File: config.mk
export PLATFORM = asap7
export DESIGN_NAME = scaler_v_ctrl
export DESIGN_NICKNAME = d
export VERILOG_FILES = /design/src/rtl/scaler_v_ctrl.sv
export SDC_FILE = /design/constraint.sdc
export NUM_CORES = 1
export LEC_CHECK = 0
export BUFFER_PORTS_ARGS = -buffer_cell BUFx2_ASAP7_75t_R
export CAP_MARGIN = 10
export CORE_ASPECT_RATIO = 1.75
export CORE_UTILIZATION = 56
export CORNER = WC
export DETAILED_ROUTE_END_ITERATION = 6
export HOLD_SLACK_MARGIN = 10.0
export PLACE_DENSITY_LB_ADDON = 0.08
export SLEW_MARGIN = 20
export SYNTH_ARGS = -nofsm -noshare
export SYNTH_HDL_FRONTEND = slang
export SYNTH_SLANG_ARGS = --single-unit
File: constraint.sdc
# times in ps, capacitances in fF
create_clock -name clk -period 1130 [get_ports clk]
set_input_delay 56.5 -clock clk [delete_from_list [all_inputs] [get_ports clk]]
set_output_delay 56.5 -clock clk [all_outputs]
set_load 0.5 [all_outputs]
File: src/rtl/scaler_v_ctrl.sv
// scaler_v_ctrl: frame-synchronous sequencer deriving scaler_v step/line size in vblank.
// Optional statistics outputs are enabled by defining SCALER_V_CTRL_STAT_EN.
module scaler_v_ctrl #(
  parameter int LINE_STEP     = 4096,
  parameter int STEP_MIN      = 256,
  parameter int LINE_SIZE_MAX = 4096,
  parameter int CNT_WIDTH     = 16
) (
  input  logic                 clk,
  input  logic                 rst,
  input  logic                 de_i,
  input  logic                 hs_i,
  input  logic                 vs_i,
  input  logic [15:0]          cfg_step_i,
  input  logic                 cfg_wr_i,
  input  logic                 err_clr_i,
  output logic [15:0]          scale_step_o,
  output logic [CNT_WIDTH-1:0] scale_line_size_o,
  output logic                 upd_o,
  output logic [CNT_WIDTH-1:0] width_o,
  output logic                 pend_o,
  output logic                 busy_o,
  output logic                 err_o
`ifdef SCALER_V_CTRL_STAT_EN
  ,
  output logic [CNT_WIDTH-1:0] stat_height_o,
  output logic [15:0]          stat_frames_o
`endif
);

  localparam int ACC_W = CNT_WIDTH + 13;

  typedef enum logic [1:0] {S_IDLE, S_CALC, S_APPLY} state_t;

  state_t               state_q, state_d;
  logic                 vs_q, vs_d, rise_q, rise_d;
  logic [CNT_WIDTH-1:0] pix_cnt_q, pix_cnt_d, width_q, width_d;
  logic [CNT_WIDTH-1:0] applied_w_q, applied_w_d, size_q, size_d;
  logic [15:0]          shadow_q, shadow_d, step_q, step_d;
  logic                 pend_q, pend_d, err_q, err_d, upd_q, upd_d;
  logic                 wr_seen_q, wr_seen_d;
  logic [15:0]          st_q, st_d;
  logic [ACC_W-1:0]     tgt_q, tgt_d, acc_q, acc_d, nxt;
  logic [CNT_WIDTH-1:0] cnt_q, cnt_d;
  logic                 wr_ok, wr_bad, close, trigger, fits, abort;

  always_comb begin
    wr_ok   = cfg_wr_i && (cfg_step_i >= 16'(STEP_MIN));
    wr_bad  = cfg_wr_i && !wr_ok;
    close   = (hs_i || vs_i) && (pix_cnt_q != '0);
    rise_d  = vs_i && !vs_q;
    vs_d    = vs_i;
    // The trigger acts one clock after the rise is sampled (registered edge detect).
    trigger = rise_q && (state_q == S_IDLE) && (pend_q || (width_q != applied_w_q))
              && (width_q != '0);
    nxt     = acc_q + ACC_W'(st_q);
    fits    = (nxt <= tgt_q);
    abort   = (state_q == S_CALC) &&
              (!vs_i || (fits && (cnt_q >= CNT_WIDTH'(LINE_SIZE_MAX))));
  end

  // State register
  always_ff @(posedge clk) begin
    if (rst) state_q <= S_IDLE;
    else     state_q <= state_d;
  end

  // Next-state logic
  always_comb begin
    state_d = state_q;
    unique case (state_q)
      S_IDLE:  if (trigger) state_d = S_CALC;
      S_CALC:  if (abort) state_d = S_IDLE;
               else if (!fits) state_d = S_APPLY;
      S_APPLY: state_d = S_IDLE;
      default: state_d = S_IDLE;
    endcase
  end

  // Output / datapath logic
  always_comb begin
    pix_cnt_d   = pix_cnt_q;
    width_d     = width_q;
    shadow_d    = shadow_q;
    pend_d      = pend_q;
    err_d       = err_q;
    upd_d       = 1'b0;
    step_d      = step_q;
    size_d      = size_q;
    applied_w_d = applied_w_q;
    wr_seen_d   = wr_seen_q;
    st_d        = st_q;
    tgt_d       = tgt_q;
    acc_d       = acc_q;
    cnt_d       = cnt_q;

    if (hs_i || vs_i) begin
      if (close) begin
        width_d   = pix_cnt_q;
        pix_cnt_d = '0;
      end
    end else if (de_i && (pix_cnt_q != '1)) begin
      pix_cnt_d = pix_cnt_q + CNT_WIDTH'(1);
    end

    if (wr_ok) begin
      shadow_d = cfg_step_i;
      pend_d   = 1'b1;
    end

    // A write coinciding with the trigger misses the snapshot, so it counts as pending.
    if (trigger)    wr_seen_d = wr_ok;
    else if (wr_ok) wr_seen_d = 1'b1;

    if (trigger) begin
      st_d  = shadow_q;
      tgt_d = ACC_W'(width_q - CNT_WIDTH'(1)) * ACC_W'(LINE_STEP);
      acc_d = '0;
      cnt_d = CNT_WIDTH'(1);
    end else if ((state_q == S_CALC) && fits && !abort) begin
      acc_d = nxt;
      cnt_d = cnt_q + CNT_WIDTH'(1);
    end

    if (state_q == S_APPLY) begin
      step_d      = st_q;
      size_d      = cnt_q;
      upd_d       = 1'b1;
      pend_d      = wr_seen_q || wr_ok;
      applied_w_d = width_q;
    end

    if (err_clr_i)        err_d = 1'b0;
    if (wr_bad || abort)  err_d = 1'b1;
  end

  always_ff @(posedge clk) begin
    if (rst) begin
      vs_q        <= 1'b0;
      rise_q      <= 1'b0;
      pix_cnt_q   <= '0;
      width_q     <= '0;
      shadow_q    <= 16'(LINE_STEP);
      pend_q      <= 1'b0;
      err_q       <= 1'b0;
      upd_q       <= 1'b0;
      step_q      <= 16'(LINE_STEP);
      size_q      <= '0;
      applied_w_q <= '0;
      wr_seen_q   <= 1'b0;
    end else begin
      vs_q        <= vs_d;
      rise_q      <= rise_d;
      pix_cnt_q   <= pix_cnt_d;
      width_q     <= width_d;
      shadow_q    <= shadow_d;
      pend_q      <= pend_d;
      err_q       <= err_d;
      upd_q       <= upd_d;
      step_q      <= step_d;
      size_q      <= size_d;
      applied_w_q <= applied_w_d;
      wr_seen_q   <= wr_seen_d;
    end
  end

  // Calculation datapath: only meaningful after a trigger snapshot.
  always_ff @(posedge clk) begin
    st_q  <= st_d;
    tgt_q <= tgt_d;
    acc_q <= acc_d;
    cnt_q <= cnt_d;
  end

  assign scale_step_o      = step_q;
  assign scale_line_size_o = size_q;
  assign upd_o             = upd_q;
  assign width_o           = width_q;
  assign pend_o            = pend_q;
  assign busy_o            = (state_q != S_IDLE);
  assign err_o             = err_q;

`ifdef SCALER_V_CTRL_STAT_EN
  logic [CNT_WIDTH-1:0] line_cnt_q, line_cnt_d, height_q, height_d;
  logic [15:0]          frames_q, frames_d;

  always_comb begin
    line_cnt_d = line_cnt_q;
    height_d   = height_q;
    frames_d   = frames_q;
    if (rise_d) begin
      height_d   = line_cnt_q + (close ? CNT_WIDTH'(1) : CNT_WIDTH'(0));
      line_cnt_d = '0;
      frames_d   = frames_q + 16'd1;
    end else if (close) begin
      line_cnt_d = line_cnt_q + CNT_WIDTH'(1);
    end
  end

  always_ff @(posedge clk) begin
    if (rst) begin
      line_cnt_q <= '0;
      height_q   <= '0;
      frames_q   <= '0;
    end else begin
      line_cnt_q <= line_cnt_d;
      height_q   <= height_d;
      frames_q   <= frames_d;
    end
  end

  assign stat_height_o = height_q;
  assign stat_frames_o = frames_q;
`endif

endmodule

==> results.sh <==
export IMPL_status="complete, no violations"
export IMPL_synth_fp_nets=1245
export IMPL_max_freq_mhz=970.4
export IMPL_yosysTopAreaCell="DFFHQNx1"
export IMPL_worstPathCellList="NOR2x1, FAx1, OA211x2, OR5x1, AO21x1, AO21x1, AO21x1, OA211x2, OR2x2, AO32x1, AO22x1, AO211x2, BUFx6f, OR3x1, NAND2x1"
export IMPL_worstPathRequired_ps=1218
export IMPL_post_synth_cell_area_avg_sq_um=0.1260
export IMPL_postSynthCellCount=1221
export IMPL_area_share_of_the_leading_cell_type_in_the_synthesized_netlist=0.3448
export IMPL_drt_wirelength_per_cell_um=2.248
export IMPL_critical_path_buf_inv_count=1
export IMPL_reg2regPathDepth=15
export IMPL_crit_top_cell="AO21x1"
export IMPL_initial_utilization=0.5712
export IMPL_i_o_pin_cnt=75
export IMPL_finalWorstPathRequiredPeriod_ps=1031
export IMPL_synth_seq_cells=182
export IMPL_clk_latency_ps=126
export IMPL_placement_io_buffers=74
export IMPL_routed_wl_um=3098
export IMPL_die_area_sq_um=347.7
export IMPL_crit_cells=15
export IMPL_vias=10060
export IMPL_floorplan_core_area_sq_um=269.4
export IMPL_biggestRegsByFlops="acc_q x29, tgt_q x17"
export IMPL_grt_pass1_vias=9537
export IMPL_congestion_overflow_gr=0
export IMPL_final_layout_size_suffix_gt1_frac=0.3900
export IMPL_critical_path_max_stage_delay_ps=119
export IMPL_vias_per_inst=7.298
export IMPL_mappedNetlistArea_sq_um=153.9
export IMPL_grt_start_max_net_pins=59
export IMPL_largest_cells_by_area_after_synthesis="DFFHQNx1, OA211x2, BUFx2, NAND2x1, XNOR2x2"
export IMPL_dieHeight_um=23.93
export IMPL_cts_root_buf="BUFx8"
export IMPL_area_growth_synth_to_final_pct=7.456
export IMPL_clock_tree_buffer_depth=2
export IMPL_cts_tree="built"
export IMPL_worst_r2r_setup_slack_ps=99
export IMPL_drv_max_cap_violation_count=0
export IMPL_min_period_over_period=0.9119
export IMPL_seqCellArea_sq_um=53.07
export IMPL_place_congestion=0.5642
export IMPL_layout_filler_cells=1470
export IMPL_maxSlewViolCount=0
export IMPL_drt_antenna_violating_nets=0
export IMPL_m3_wirelength_um=1832
export IMPL_postLayoutCellArea_sq_um=165.4
export IMPL_pwr_density_cell_nw_per_um2=4174
export IMPL_power_static_leakage_nw=2158
export IMPL_clock_sink_count=182
export IMPL_min_path_cells=3
export IMPL_worst_setup_hold_path_clk_slew_ps=23
export IMPL_power_w=0.0006903
export IMPL_global_route_usage_total=0.1088
export IMPL_synth_seq_area_share=0.3448
export IMPL_timing_worst_slew_pin_value_ps=234.2
export IMPL_setup_worst_path_start_class="flop"
export IMPL_drt_iter0_markers=149
export IMPL_dp_cells=1311
export IMPL_setup_tns_final_ps=0
export IMPL_cts_post_setup_buffers_inserted=0
export IMPL_routed_wl_m4_um=138
export IMPL_clock_skew_final_ps=21.23
export IMPL_rows=80
export IMPL_cts_htree_levels=4
export IMPL_arrival_ps=1119
export IMPL_first_pass_iters=3
export IMPL_dp_hpwl_um=2317
export IMPL_cpMaxStageDelayCell="DFFHQNx1"
export IMPL_path_type_of_the_worst_setup_path="flop to flop"
export IMPL_worst_setup_path_end_kind="flop"
export IMPL_unrepaired_setup_endpoints_after_global_routing="false"
export IMPL_cpLargestDelayFamily="compound AO/OA/AOI/OAI gates"
export IMPL_placed_cell_area_sq_um=153.3
export IMPL_ys_warnings_count=1
export IMPL_wire_length_of_the_first_global_routing_pass_um=4785
export IMPL_multi_input_comb_area_sq_um=84.72
export IMPL_registers_top_by_ff_count="acc_q"
export IMPL_numCtsBuffers=17
export IMPL_floorplan_die_width_um=14.53
export IMPL_highest_signal_layer="M5"
export IMPL_ir_drop_uv=1618
export IMPL_drc_errors=0
export IMPL_timing_final_hold_violations=0
export IMPL_hold_path_class="primary input to flop"
export IMPL_setup_viol_count_final=0
export IMPL_timing_critical_path_fanout_max=18
export IMPL_wl_m2_um=1032
export IMPL_layoutNonFillerInstCount=1378
export IMPL_max_slew_margin=0.2682
export IMPL_netlist_cell_types=39
export IMPL_insertedDiodeCount=0
export IMPL_design_final_nets=1229
export IMPL_largest_register_ff_count=29
[layout make-up]
class	count	share of cell area
repair buffers	120	0.05378
well taps	160	0.02821
flip-flops and latches	182	0.3209
clock inverters	10	0.01437
clock buffers	22	0.04337
multi-input cells	782	0.5123
inverters	102	0.02707
[repair_timing]
action	CTS	global route
hold endpoints to repair	28	13
hold buffers	22	13
resized for setup	0	0
[cells by family after synthesis]
| family | count (synthesis) | synth area share |
|---|---|---|
| fa+ha+maj | 9 | 0.008147 |
| xor+xnor | 83 | 0.08668 |
| flops | 182 | 0.3448 |
| buf+inv | 257 | 0.1048 |
| compound gates | 290 | 0.2192 |
| simple gates | 400 | 0.2364 |
[path summary, 6_finish.rpt]
| path | start | to |
|---|---|---|
| max reg2reg | st_q[0] | acc_q[20] |
| min | cfg_step_i[11] | shadow_q[11] |
| min reg2reg | vs_q | rise_q |
| max | st_q[0] | acc_q[20] |
[tightest hold or removal path, stage by stage]
cell     delay (ps)
BUFx2            23
BUFx2            27
OA211x2          48
[report_power, final]
| group | total, W | internal [W] | leakage, nW | switching (W) |
|---|---|---|---|---|
| registers | 0.000234 | 0.000193 | 490 | 0.0000406 |
| logic | 0.000271 | 0.000146 | 1490 | 0.000124 |
| clock network | 0.000185 | 0.000114 | 181 | 0.0000701 |
| total | 0.000690 | 0.000454 | 2160 | 0.000235 |
[synth_stat cells, drive strengths merged]
library cell and n:
OAI21 20, OR5 12, OR4 18, AO221 1, AND3 49, XNOR2 61
OR3 56, NOR2 38, XOR2 22, MAJ 8, OA222 2, OA21 28
AOI22 4, OA221 1, OA211 105, AOI21 34, NAND2 115, AOI211 11
INV 102, NOR3 3, AND5 5, FA 1, OA22 4, AO22 6
DFFHQN 182, AND4 18, AO21 63, NAND3 2, OAI22 1, OR2 23
AND2 61, AO211 6, OA31 2, AO32 2, BUF 155
[through the flow]
step	util	setup WS [ps]	hold slack, ps
final	0.6138	99.50	14.26
after global routing	0.6138	72.05	9.819
after CTS	0.6103	113.4	12.46
after detailed placement	0.5689	118.0	76.95
after global placement	0.5689	130.1	77.44
after floorplan	-	204.7	60.41
[placed cells by master, fill, tap and decap left out, drive strengths merged]
cell type / netlist / routed
OA211: 105 / 105
OR5: 12 / 12
NAND3: 2 / 2
XOR2: 22 / 22
AO21: 63 / 63
MAJ: 8 / 8
AND4: 18 / 18
AOI21: 34 / 34
OA21: 28 / 28
NAND2: 115 / 115
OA31: 2 / 2
AO221: 1 / 1
AOI22: 4 / 4
AO211: 6 / 6
OR2: 23 / 23
OR4: 18 / 18
OR3: 56 / 56
AOI211: 11 / 11
AND5: 5 / 5
NOR2: 38 / 38
AO32: 2 / 2
OAI21: 20 / 20
AND3: 49 / 49
CKINVDC: 0 / 6
AND2: 61 / 61
AO22: 6 / 6
BUF: 155 / 142
DFFHQN: 182 / 182
OA222: 2 / 2
INV: 102 / 106
NOR3: 3 / 3
OA22: 4 / 4
OAI22: 1 / 1
FA: 1 / 1
XNOR2: 61 / 61
OA221: 1 / 1
[routing by layer]
layer / vias up / global-route usage
M7: - / 0
M6: 0 / 0
M5: 0 / 0.02988
M4: 72 / 0.02209
M3: 336 / 0.2706
M2: 5585 / 0.1965
M1: 4063 / -
(Power assumes the default switching activity.)
